### src/rtl/aer_spike_encoder.sv
// Address-event transmitter: buffers parallel spike pulses in a pending bitmap and
// emits them one per cycle as (spike_out, addr_out) with round-robin arbitration.
module aer_spike_encoder #(
  parameter int unsigned N_SRC  = 8,
  parameter int unsigned ADDR_W = 3,
  parameter int unsigned CNT_W  = 8
) (
  input  logic              clk,
  input  logic              resetn,
  input  logic [N_SRC-1:0]  spikes_in,
  input  logic              step_in,
  input  logic              out_ready,
  output logic              spike_out,
  output logic [ADDR_W-1:0] addr_out,
  output logic              step_done,
  output logic              busy,
  output logic [CNT_W-1:0]  drop_cnt,
  output logic              step_err
);

  localparam int unsigned IdxW    = (N_SRC > 1) ? $clog2(N_SRC) : 1;
  localparam int unsigned DropMax = (2 ** CNT_W) - 1;

  typedef enum logic [0:0] {StRun, StFlush} state_e;

  state_e              state_q, state_d;
  logic [N_SRC-1:0]    pend_q, pend_d;
  logic [IdxW-1:0]     rr_ptr_q, rr_ptr_d;
  logic                spike_out_q, spike_out_d;
  logic [ADDR_W-1:0]   addr_out_q, addr_out_d;
  logic                step_done_q, step_done_d;
  logic [CNT_W-1:0]    drop_cnt_q, drop_cnt_d;
  logic                step_err_q, step_err_d;

  logic                slot_free;
  logic                found;
  logic                grant_en;
  logic [IdxW-1:0]     gnt_idx;
  logic [N_SRC-1:0]    grant;
  logic [N_SRC-1:0]    collide;
  int unsigned         idx;
  int unsigned         coll_cnt;
  int unsigned         drop_sum;

  assign slot_free = !spike_out_q || out_ready;

  // Round-robin search: first pending bit at or above rr_ptr, wrapping at N_SRC.
  always_comb begin
    found   = 1'b0;
    gnt_idx = '0;
    idx     = 0;
    for (int unsigned j = 0; j < N_SRC; j++) begin
      idx = 32'(rr_ptr_q) + j;
      if (idx >= N_SRC) idx = idx - N_SRC;
      if (!found && pend_q[IdxW'(idx)]) begin
        found   = 1'b1;
        gnt_idx = IdxW'(idx);
      end
    end
  end

  assign grant_en = slot_free && found;
  assign grant    = grant_en ? (N_SRC'(1) << gnt_idx) : '0;
  assign collide  = spikes_in & pend_q & ~grant;

  always_comb begin
    coll_cnt = 0;
    for (int unsigned i = 0; i < N_SRC; i++) coll_cnt = coll_cnt + 32'(collide[i]);
    drop_sum   = 32'(drop_cnt_q) + coll_cnt;
    drop_cnt_d = (drop_sum > DropMax) ? CNT_W'(DropMax) : CNT_W'(drop_sum);
  end

  always_comb begin
    pend_d      = (pend_q & ~grant) | spikes_in;
    rr_ptr_d    = rr_ptr_q;
    spike_out_d = spike_out_q;
    addr_out_d  = addr_out_q;
    if (grant_en) begin
      spike_out_d = 1'b1;
      addr_out_d  = ADDR_W'(gnt_idx);
      rr_ptr_d    = (32'(gnt_idx) == N_SRC - 1) ? '0 : gnt_idx + IdxW'(1);
    end else if (slot_free) begin
      spike_out_d = 1'b0;
    end
  end

  always_comb begin
    state_d     = state_q;
    step_done_d = 1'b0;
    step_err_d  = step_err_q;
    unique case (state_q)
      StRun: begin
        if (step_in) state_d = StFlush;
      end
      StFlush: begin
        if (step_in) step_err_d = 1'b1;
        // Done once nothing is left to send and nothing new arrived this edge.
        if (slot_free && !grant_en && (pend_d == '0)) begin
          step_done_d = 1'b1;
          state_d     = StRun;
        end
      end
      default: state_d = StRun;
    endcase
  end

  always_ff @(posedge clk) begin
    if (!resetn) begin
      state_q     <= StRun;
      pend_q      <= '0;
      rr_ptr_q    <= '0;
      spike_out_q <= 1'b0;
      addr_out_q  <= '0;
      step_done_q <= 1'b0;
      drop_cnt_q  <= '0;
      step_err_q  <= 1'b0;
    end else begin
      state_q     <= state_d;
      pend_q      <= pend_d;
      rr_ptr_q    <= rr_ptr_d;
      spike_out_q <= spike_out_d;
      addr_out_q  <= addr_out_d;
      step_done_q <= step_done_d;
      drop_cnt_q  <= drop_cnt_d;
      step_err_q  <= step_err_d;
    end
  end

  assign spike_out = spike_out_q;
  assign addr_out  = addr_out_q;
  assign step_done = step_done_q;
  assign busy      = (pend_q != '0) || spike_out_q;
  assign drop_cnt  = drop_cnt_q;
  assign step_err  = step_err_q;

endmodule
### config.mk
export PLATFORM = ihp-sg13g2
export DESIGN_NAME = aer_spike_encoder
export DESIGN_NICKNAME = d
export VERILOG_FILES = /design/src/rtl/aer_spike_encoder.sv
export SDC_FILE = /design/constraint.sdc
export NUM_CORES = 1
export LEC_CHECK = 0
export BUFFER_PORTS_ARGS = -buffer_cell sg13g2_buf_2
export CAP_MARGIN = 20
export CORE_MARGIN = 17
export CORE_UTILIZATION = 64
export CTS_BUF_LIST = sg13g2_buf_16
export DETAILED_ROUTE_END_ITERATION = 12
export PLACE_DENSITY_LB_ADDON = 0.2
export SYNTH_ARGS = -nofsm -noshare
export SYNTH_HDL_FRONTEND = slang
export SYNTH_SLANG_ARGS = --single-unit
### constraint.sdc
create_clock -name clk -period 3.9 [get_ports clk]
set_clock_uncertainty 0.15 [all_clocks]
set_input_delay 0.195 -clock clk [delete_from_list [all_inputs] [get_ports clk]]
set_output_delay 0.195 -clock clk [all_outputs]
set_load 0.005 [all_outputs]
==> results of run 1 <==
==> cell usage after synthesis, types with 4 or more instances <==
library cell / number / area share, %
nand2_1: 45 / 5.0
nor4_1: 12 / 2.0
a21oi_1: 37 / 5.2
inv_1: 15 / 1.3
xor2_1: 5 / 1.1
mux2_2: 7 / 2.2
o21ai_1: 36 / 5.0
a221oi_1: 19 / 4.3
a21o_1: 14 / 2.7
a21oi_2: 5 / 1.1
nor2_1: 29 / 3.3
buf_1: 6 / 0.67
nor3_1: 9 / 1.3
nand4_1: 15 / 2.5
nand2b_1: 19 / 2.7
dfrbpq_1: 26 / 20
mux4_1: 11 / 6.5
or3_1: 4 / 0.79
nand3_1: 18 / 2.5
buf_4: 8 / 1.8
or2_1: 5 / 0.70
and2_1: 14 / 2.0
nor2b_1: 13 / 1.8
mux2_1: 7 / 2.0
buf_2: 6 / 0.84
buf_16: 4 / 2.8
buf_8: 23 / 8.4
and3_1: 5 / 0.98
xnor2_1: 8 / 1.8
a22oi_1: 10 / 1.7
==> worst min path at each step <==
stage                                from               endpoint  slack [ns]
floorplan           step_err$_SDFFE_PN0P_  step_err$_SDFFE_PN0P_        0.12
global placement    step_err$_SDFFE_PN0P_  step_err$_SDFFE_PN0P_        0.12
detailed placement  step_err$_SDFFE_PN0P_  step_err$_SDFFE_PN0P_        0.13
CTS                               step_in  step_err$_SDFFE_PN0P_         0.1
global route                      step_in  step_err$_SDFFE_PN0P_        0.11
finish                            step_in  step_err$_SDFFE_PN0P_        0.10
==> cell families (layout without fill, tap and decap cells) <==
family,Yosys count,after routing
AO/OA/AOI/OAI,121,121
XOR/XNOR,13,13
buffers and inverters,64,120
flip-flops,26,26
multiplexers,25,25
other,1,26
AND/OR/NAND/NOR,211,211
==> per-layer routing <==
metal   track usage [%]  vias up  part of all wire, %
Metal1                -     1826                    -
Metal2            24.24     1715                   49
Metal3            15.39      150                   45
Metal4           0.3649        4                  5.5
Metal5                0        -                0.062
==> state kept, by name, indices dropped and copies added, names as in the netlist <==
name	flops
drop_cnt	8
pend_q	8
addr_out	3
rr_ptr_q	3
spike_out	1
state_q	1
step_done	1
step_err	1
==> power by group through the flow <==
stage / logic, uW / clock network [uW] / registers [uW]
after floorplan: 1350 / 0 / 460
after global placement: 1320 / 0 / 483
after detailed placement: 1340 / 0 / 485
after CTS: 1360 / 266 / 483
after global routing: 1610 / 277 / 491
final: 1480 / 263 / 485
==> layout make-up <==
cell class / count / share of cell area (%)
Clock buffer: 5 / 3.327
Timing Repair Buffer: 97 / 12.03
Sequential cell: 26 / 18.71
Clock inverter: 2 / 0.1597
Tie cell: 26 / 2.768
Multi-Input combinational cell: 370 / 61.70
Inverter: 16 / 1.304
==> timing repair <==
| item | 4_1_cts | 5_1_grt |
|---|---|---|
| pin swaps | 2 | 12 |
| setup buffers | 2 | 19 |
| endpoints found under the setup margin | 5 | 8 |
| resized for setup | 0 | 18 |
| cloned | 0 | 0 |
==> layout by cell type, fill, tap and decap left out, drive strengths merged <==
master / count
nor2: 30
nand4: 15
nor3: 12
or2: 7
nand2b: 19
a221oi: 19
nor4: 15
a21o: 14
a21oi: 42
inv: 18
xor2: 5
xnor2: 8
dfrbpq: 26
tiehi: 26
nand3: 18
a22oi: 10
or3: 4
mux2: 14
nor2b: 15
and2: 16
buf: 102
nand3b: 3
mux4: 11
and3: 5
nand2: 48
and4: 3
or4: 1
o21ai: 36
==> through the flow <==
step	cells	power [uW]	util, %
2_1_floorplan	486	1815	-
3_3_place_gp	514	1805	64.63
3_5_place_dp	514	1825	64.63
4_1_cts	523	2111	67.22
5_1_grt	542	2376	69.47
6_report	542	2223	69.47
==> critical path, cell delays in order, from the launching register on <==
cell,delay (ns)
dfrbpq_2,0.24
buf_4,0.15
buf_1,0.17
nor2b_1,0.10
o21ai_1,0.15
nand4_1,0.17
a221oi_1,0.27
or3_1,0.15
a221oi_1,0.09
or2_1,0.15
buf_2,0.14
a22oi_1,0.13
nand3_1,0.18
buf_1,0.12
a221oi_1,0.20
nor4_2,0.10
nand3_1,0.07
buf_2,0.10
nand4_1,0.12
nand4_1,0.13
buf_1,0.14
nand4_1,0.13
a221oi_1,0.18
==> flow_summary.yaml, run 1 <==
worst_hold_path:
  holdPathStages: 3
  worst_hold_path_type: "in -> reg"
sta:
  min_period_over_period_pct: 94.95
  setup_slack_ns: 0.1970
  fmax_mhz: 270.1
  slew_headroom_pct: 88.21
  holdWs_ns: 0.1022
  setup_tns_ns: 0
  hold_viol_final: 0
  slew_violations: 0
  max_slew.worst_pin.slew_ns: 0.2957
  setup_viol: 0
  drv_fanout: 0
  period_needed_ns: 3.703
global_route:
  grt_pass1_vias: 3480
  overflow: 0
  grt_pass1_wl_mm: 20.49
  antenna_found_initial: 0
  grt_max_degree: 9
  grt.total_usage_pct: 9.735
finish:
  multi_input_area_um2: 4206
  diodes: 0
  seq_area_um2: 1276
  fillers: 503
  layout-drive-gt1-share_pct: 16.24
  final_area_um2: 6817
  syn_to_final_growth_pct: 5.327
  fin_nets: 554
logic_synthesis:
  yosys_warnings: 1
  synth_xor_area_share_pct: 2.916
  yosysUniqueCellTypes: 44
  synth-seq-area-share_pct: 19.68
  avgSynthCellArea_um2: 14.04
  synthMuxAreaShare_pct: 10.60
  synth_comb_area_leader: "simple AND/OR/NAND/NOR gates"
  synth-main-ff-cell: "dfrbpq_1"
  syn_area_um2: 6472
  synthesis.instances: 461
  synth-compound-area-share_pct: 20.04
  synthSimpleGateAreaFrac_pct: 30.56
  ys_ff_latch: 26
detailed_routing:
  vias_per_cell: 6.817
  first_pass_iters: 4
  final_antenna_net_count: 0
  vias: 3695
  wl_per_cell_um: 23.81
  metal4WireLength_um: 712
  drc: 0
  dr_wl_metal3_mm: 5.810
  metal2_length_mm: 6.372
  totalWireLength_mm: 12.90
  first_iter_violations: 351
setup_path:
  worstPathRequired_ns: 3.74
  timing.rr.end: "drop_cnt[5]$_SDFF_PN0_"
  ff2ff_setup_slack_ns: 0.20
  crit_start: "rr_ptr_q[0]$_SDFFE_PN0P_"
  end_kind: "flop"
  start_kind: "flop"
  crit_type: "reg -> reg"
  cp_max_fo: 8
  reg2reg_depth: 22
  rr_startpoint: "rr_ptr_q[0]$_SDFFE_PN0P_"
  crit_arrival_ns: 3.54
  crit_path_end: "drop_cnt[5]$_SDFF_PN0_"
floorplan:
  fp.dieH_um: 134.6
  rows: 26
  core_area_um2: 9812
  io-pin-count: 27
  die_area_um2: 18110
  n_tap_cell: 0
  start_util_pct: 65.96
  die_w_um: 134.6
cts:
  h-tree-depth: 2
  cts_root_buf: "buf_16"
  clk_latency_ns: 0.13
  cts_buffers: 5
  cts.sinks: 26
  hold_buffers: 0
  tritoncts: "done"
  clockBufferDepth: 2
  path_clk_slew_ns: 0.02
pwr:
  p_comb_share_pct: 66.4
  clock_power_share_pct: 11.8
  p_int_uw: 1274
  p_sw_uw: 947.9
  power.density_nw_per_um2: 326.0
  p_sw_share_pct: 42.65
  vdd.ir_drop.worst_v: 0.003147
  power_frac_seq_pct: 21.8
  p_leak_uw: 0.2224
run_status:
  status: "finished clean"
placement:
  routabilityCongestion: 0.5228
  placed_area_um2: 6341
  post-dp-hpwl_mm: 10.11
  pre_cts_ws_ns: -0.09329
  port_buffers: 26
job:
  maxCapViolCount: 0
(Power assumes the default switching activity.)
==> run 2, diff against run 1 <==
ABC_AREA = 1   (was unset)
CORE_UTILIZATION = 60   (was 64)
==> run 2 against run 1 <==
  * Clock-buffer cell count stayed put
  * Sequential power is 2% lower
  * Global-route usage is 1.8 points lower
  * Via count is 35% lower
  * Utilization is 7.2 points higher
  * Critical endpoint is now drop_cnt[3]$_SDFF_PN0_
  * Largest power group unchanged
  * Highest routed layer is now Metal4
==> flow_summary.yaml, run 2 <==
run_status:
  status: "finished clean"
sta:
  period_needed_ns: 3.742
  slew_headroom_pct: 89.96
  setup_slack_ns: 0.1583
  drv_fanout: 0
  hold_viol_final: 0
  max_slew.worst_pin.slew_ns: 0.2517
  holdWs_ns: 0.1034
  setup_viol: 0
  min_period_over_period_pct: 95.94
  slew_violations: 0
  fmax_mhz: 267.3
finish:
  multi_input_area_um2: 2459
  fin_nets: 446
  diodes: 0
  seq_area_um2: 1279
  final_cell_mix: "nand2_1, inv_1, nor2_1, nand3_1"
  fillers: 318
  final_common_cell: "nand2_1"
  layout-drive-gt1-share_pct: 17.28
  syn_to_final_growth_pct: 22.91
global_route:
  grt.total_usage_pct: 7.922
  grt_pass1_vias: 2207
  overflow: 0
  grt_pass1_wl_mm: 12.59
  grt_max_degree: 9
  antenna_found_initial: 0
logic_synthesis:
  synth_top_area_share_pct: 31.54
  yosys_warnings: 1
  syn_area_um2: 4039
  ys_ff_latch: 26
  synth-main-ff-cell: "dfrbpq_1"
  synth_most_common_cell: "nand2_1"
  synthTopCellsByCount: "nand2_1, nor2_1, inv_1, nand3_1, dfrbpq_1"
  synth_top_area_cell: "dfrbpq_1"
  synth-seq-area-share_pct: 31.54
  yosysUniqueCellTypes: 32
  synthTopCellsByArea: "dfrbpq_1, nand2_1, nand3_1, nor2_1, inv_1"
  synthesis.instances: 346
  avgSynthCellArea_um2: 11.67
setup_path:
  timing.rr.end: "drop_cnt[3]$_SDFF_PN0_"
  slowest_stage: "dfrbpq_2"
  rr_startpoint: "rr_ptr_q[1]$_SDFFE_PN0P_"
  ff2ff_setup_slack_ns: 0.16
  cpPeakStageDelay_ns: 0.23
  cp_max_fo: 7
  path_common_cell: "nand2_2"
  crit_type: "reg -> reg"
  crit_arrival_ns: 3.60
  worstPathRequired_ns: 3.76
  start_kind: "flop"
  reg2reg_depth: 30
  end_kind: "flop"
placement:
  post-dp-hpwl_mm: 6.292
  pre_cts_ws_ns: 0.07323
  routabilityCongestion: 0.4835
  port_buffers: 26
pwr:
  vdd.ir_drop.worst_v: 0.004208
  power.density_nw_per_um2: 372.0
  p_leak_uw: 0.1208
floorplan:
  rows: 21
  n_tap_cell: 0
  fp.dieH_um: 116.0
  die_area_um2: 13470
  start_util_pct: 62.35
  io-pin-count: 27
  core_area_um2: 6477
  die_w_um: 116.0
detailed_routing:
  first_pass_iters: 4
  drc: 0
  first_iter_violations: 137
  wl_per_cell_um: 19.26
  vias: 2390
  vias_per_cell: 5.507
  final_antenna_net_count: 0
  totalWireLength_mm: 8.361
cts:
  path_clk_slew_ns: 0.02
  tritoncts: "done"
  cts_root_buf: "buf_16"
  clk_latency_ns: 0.14
  clockBufferDepth: 2
  h-tree-depth: 2
  cts.sinks: 26
  cts_buffers: 5
worst_hold_path:
  holdPathStages: 3
  holdCritStartpoint: "step_in"
  hold-path-endpoint: "step_err$_SDFFE_PN0P_"
  worst_hold_path_type: "in -> reg"
job:
  maxCapViolCount: 0
-- run 2: cell families (layout without fill, tap and decap cells) --
| group | count (synthesis) | count (layout) | share of synthesized area (%) |
|---|---|---|---|
| xor+xnor | 14 | 14 | 5.032 |
| other cells | 1 | 26 | 0.1797 |
| buf+inv | 48 | 111 | 8.356 |
| compound gates | 34 | 34 | 8.174 |
| flops | 26 | 26 | 31.54 |
| simple gates | 223 | 223 | 46.72 |
-- run 2: area by class of cell --
cell class	count	share of cell area, %
tie cells	26	3.801
clock inverters	2	0.2193
multi-input cells	271	49.52
clock buffers	5	4.569
repair buffers	61	11.22
inverters	43	4.898
flip-flops and latches	26	25.77
-- run 2: per-stage QoR --
stage | std cells | TNS [ns] | area [um2] | utilization (%) | total power (uW)
after floorplan | 371 | 0 | 4220 | - | 1210
after global placement | 399 | 0 | 4411 | 68.10 | 1376
after detailed placement | 399 | 0 | 4411 | 68.10 | 1393
final | 434 | 0 | 4964 | 76.64 | 1847
after CTS | 406 | 0 | 4648 | 71.76 | 1678
after global routing | 434 | -0.7201 | 4964 | 76.64 | 1976
-- run 2: metal layers --
layer | track usage, % | vias up | wire, um
Metal5 | 0 | - | 0
Metal4 | 0 | 0 | 441
Metal3 | 12.25 | 62 | 3526
Metal2 | 20.56 | 1053 | 4393
Metal1 | - | 1275 | -
-- run 2: worst max path at each step --
stage                                        start  slack, ns                endpoint  cells past startpoint
after floorplan           rr_ptr_q[1]$_SDFFE_PN0P_       0.69  drop_cnt[0]$_SDFF_PN0_                     29
after global placement    rr_ptr_q[0]$_SDFFE_PN0P_       0.25  drop_cnt[3]$_SDFF_PN0_                     33
after detailed placement  rr_ptr_q[0]$_SDFFE_PN0P_       0.07  drop_cnt[3]$_SDFF_PN0_                     31
after CTS                 rr_ptr_q[0]$_SDFFE_PN0P_       0.03  drop_cnt[3]$_SDFF_PN0_                     31
after global routing      rr_ptr_q[0]$_SDFFE_PN0P_      -0.13  drop_cnt[3]$_SDFF_PN0_                     34
final                     rr_ptr_q[1]$_SDFFE_PN0P_       0.16  drop_cnt[3]$_SDFF_PN0_                     30
-- run 2: worst max-delay path, delay by kind of cell, from the launching register on --
kind	cells	cell delay (ns)
AND/OR/NAND/NOR	24	2.49
XOR/XNOR	3	0.41
AO/OA/AOI/OAI	1	0.13
flip-flops	1	0.23
buffers and inverters	2	0.20
-- run 2: power breakdown --
part	total (uW)	switching, uW	internal, uW
clock network	269	80.7	188
registers	476	37.0	439
logic	1100	664	437
-- run 2: timing repair --
| action | CTS | global route |
|---|---|---|
| setup buffers | 0 | 28 |
| hold buffers | 0 | 0 |
| gates resized for setup | 0 | 21 |
| endpoints found under the setup margin | 0 | 8 |
==> run 3, diff against run 2 <==
CORE_UTILIZATION = 33   (was 60)
TNS_END_PERCENT = 100   (was unset)
==> run 3 against run 2 <==
  * The flow now finishes with violations (setup timing)
  * Non-clock buffer count grew 48
  * Utilization shrank 31 points
  * Cell area grew 7.2%
  * Combinational power grew 11%
  * Wire length grew 6.9%
  * Flip-flop and latch count is the same
  * Largest cell class unchanged
==> flow_summary.yaml, run 3 (synthesis gave the netlist of run 2 again) <==
run_status:
  status: "complete, but fails checks"
  violations: "setup timing"
placement:
  routabilityCongestion: 0.4854
  post-dp-hpwl_mm: 6.607
  port_buffers: 26
  pre_cts_ws_ns: 0.04906
  dp.cells: 403
detailed_routing:
  drc: 0
  wl_per_cell_um: 18.54
  first_pass_iters: 4
  totalWireLength_mm: 8.937
  vias_per_cell: 5.104
  metal4WireLength_um: 287
  vias: 2460
  first_iter_violations: 156
  metal2_length_mm: 4.921
  dr_wl_metal3_mm: 3.728
  final_antenna_net_count: 0
sta:
  hold_viol_final: 0
  max_slew.worst_pin.slew_ns: 0.2524
  setup_slack_ns: -0.1792
  slew_violations: 0
  min_period_over_period_pct: 104.6
  setup_viol: 1
  rsz0062_at_grt: "yes"
  period_needed_ns: 4.079
  drv_fanout: 0
  slew_headroom_pct: 89.94
  fmax_mhz: 245.1
setup_path:
  slowest_stage: "dfrbpq_2"
  path_common_cell: "buf_1"
  start_kind: "flop"
  cpLargestDelayFamily: "buffers and inverters"
  cp_num_buf_inv: 32
  cp_max_fo: 8
  end_kind: "output port"
  crit_arrival_ns: 3.73
  cpPeakStageDelay_ns: 0.25
  worstPathRequired_ns: 3.56
  crit_type: "reg -> out"
cts:
  cts.sinks: 26
  cts_buffers: 5
  path_clk_slew_ns: 0.02
  h-tree-depth: 2
  tritoncts: "done"
  clk_latency_ns: 0.14
  hold_buffers: 0
  clockBufferDepth: 2
  cts_root_buf: "buf_16"
floorplan:
  n_tap_cell: 0
  die_area_um2: 20920
  rows: 28
  die_w_um: 144.6
  core_area_um2: 11630
  start_util_pct: 34.72
  io-pin-count: 27
  fp.dieH_um: 144.6
worst_hold_path:
  worst_hold_path_type: "in -> reg"
global_route:
  grt_pass1_wl_mm: 12.43
  grt_max_degree: 9
  overflow: 0
  antenna_found_initial: 0
  grt_pass1_vias: 2134
  grt.total_usage_pct: 5.097
finish:
  fillers: 769
  final_cells: 482
  fin_nets: 494
  final_cell_mix: "buf_1, nand2_1, inv_1"
  diodes: 0
  syn_to_final_growth_pct: 31.81
  final_common_cell: "buf_1"
  layout-drive-gt1-share_pct: 16.39
  post-route-util_pct: 45.76
pwr:
  power.density_nw_per_um2: 367.4
  p_leak_uw: 0.4119
  vdd.ir_drop.worst_v: 0.005165
job:
  maxCapViolCount: 0
## run 3: cell count changes in the layout (fill, tap and decap cells not counted), sizes merged
| cell | before | now |
|---|---|---|
| buf | 66 | 114 |
## run 3: cell type report
class | instances | area (um2) | share of cell area, %
timing repair buffer | 109 | 899.9 | 16.91
inverter | 43 | 243.1 | 4.567
clock inverter | 2 | 10.89 | 0.2045
multi-input combinational | 271 | 2477 | 46.52
tie | 26 | 188.7 | 3.545
clock buffer | 5 | 226.8 | 4.260
sequential | 26 | 1277 | 23.99
## run 3: worst paths after layout
kind,cells past startpoint,endpoint,from,slack (ns)
worst min-delay path,3,step_err$_SDFFE_PN0P_,step_in,0.10
worst max register to register,37,drop_cnt[2]$_SDFF_PN0_,rr_ptr_q[0]$_SDFFE_PN0P_,0.11
worst max-delay path,41,busy,rr_ptr_q[0]$_SDFFE_PN0P_,-0.18
worst min register to register,2,step_err$_SDFFE_PN0P_,step_err$_SDFFE_PN0P_,0.13
## run 3: per-layer routing
metal	global-route usage, %	vias to the layer above	share of wire, %
Metal4	0.3928	0	3.2
Metal2	12.18	1042	55
Metal1	-	1368	-
Metal3	8.322	50	42
Metal5	0	-	0
## run 3: power breakdown
part           internal [uW]  switching [uW]
clock network            188            80.9
logic                    509             706
registers                438            32.6
total                   1140             820
## run 3: stage by stage
stage | cell area [um2] | hold WS [ns] | TNS, ns | power [uW]
detailed placement | 4438 | 0.1318 | 0 | 1404
CTS | 4676 | 0.09231 | 0 | 1683
finish | 5323 | 0.1003 | -0.1792 | 1956
global route | 5323 | 0.1069 | -2.063 | 2106
floorplan | 4220 | 0.1193 | 0 | 1210
global placement | 4438 | 0.1294 | 0 | 1405
## run 3: what timing repair did
item,4_1_cts,5_1_grt
setup buffers,0,72
endpoints found under the setup margin,0,8
gates resized for setup,0,26
## run 3: worst register-to-register path: cells and delay by family (launching register included)
| family | cells | stage delay (ns) |
|---|---|---|
| AO/OA/AOI/OAI | 3 | 0.31 |
| XOR/XNOR | 1 | 0.16 |
| buffers and inverters | 6 | 0.54 |
| flip-flops | 1 | 0.25 |
| AND/OR/NAND/NOR | 27 | 2.26 |
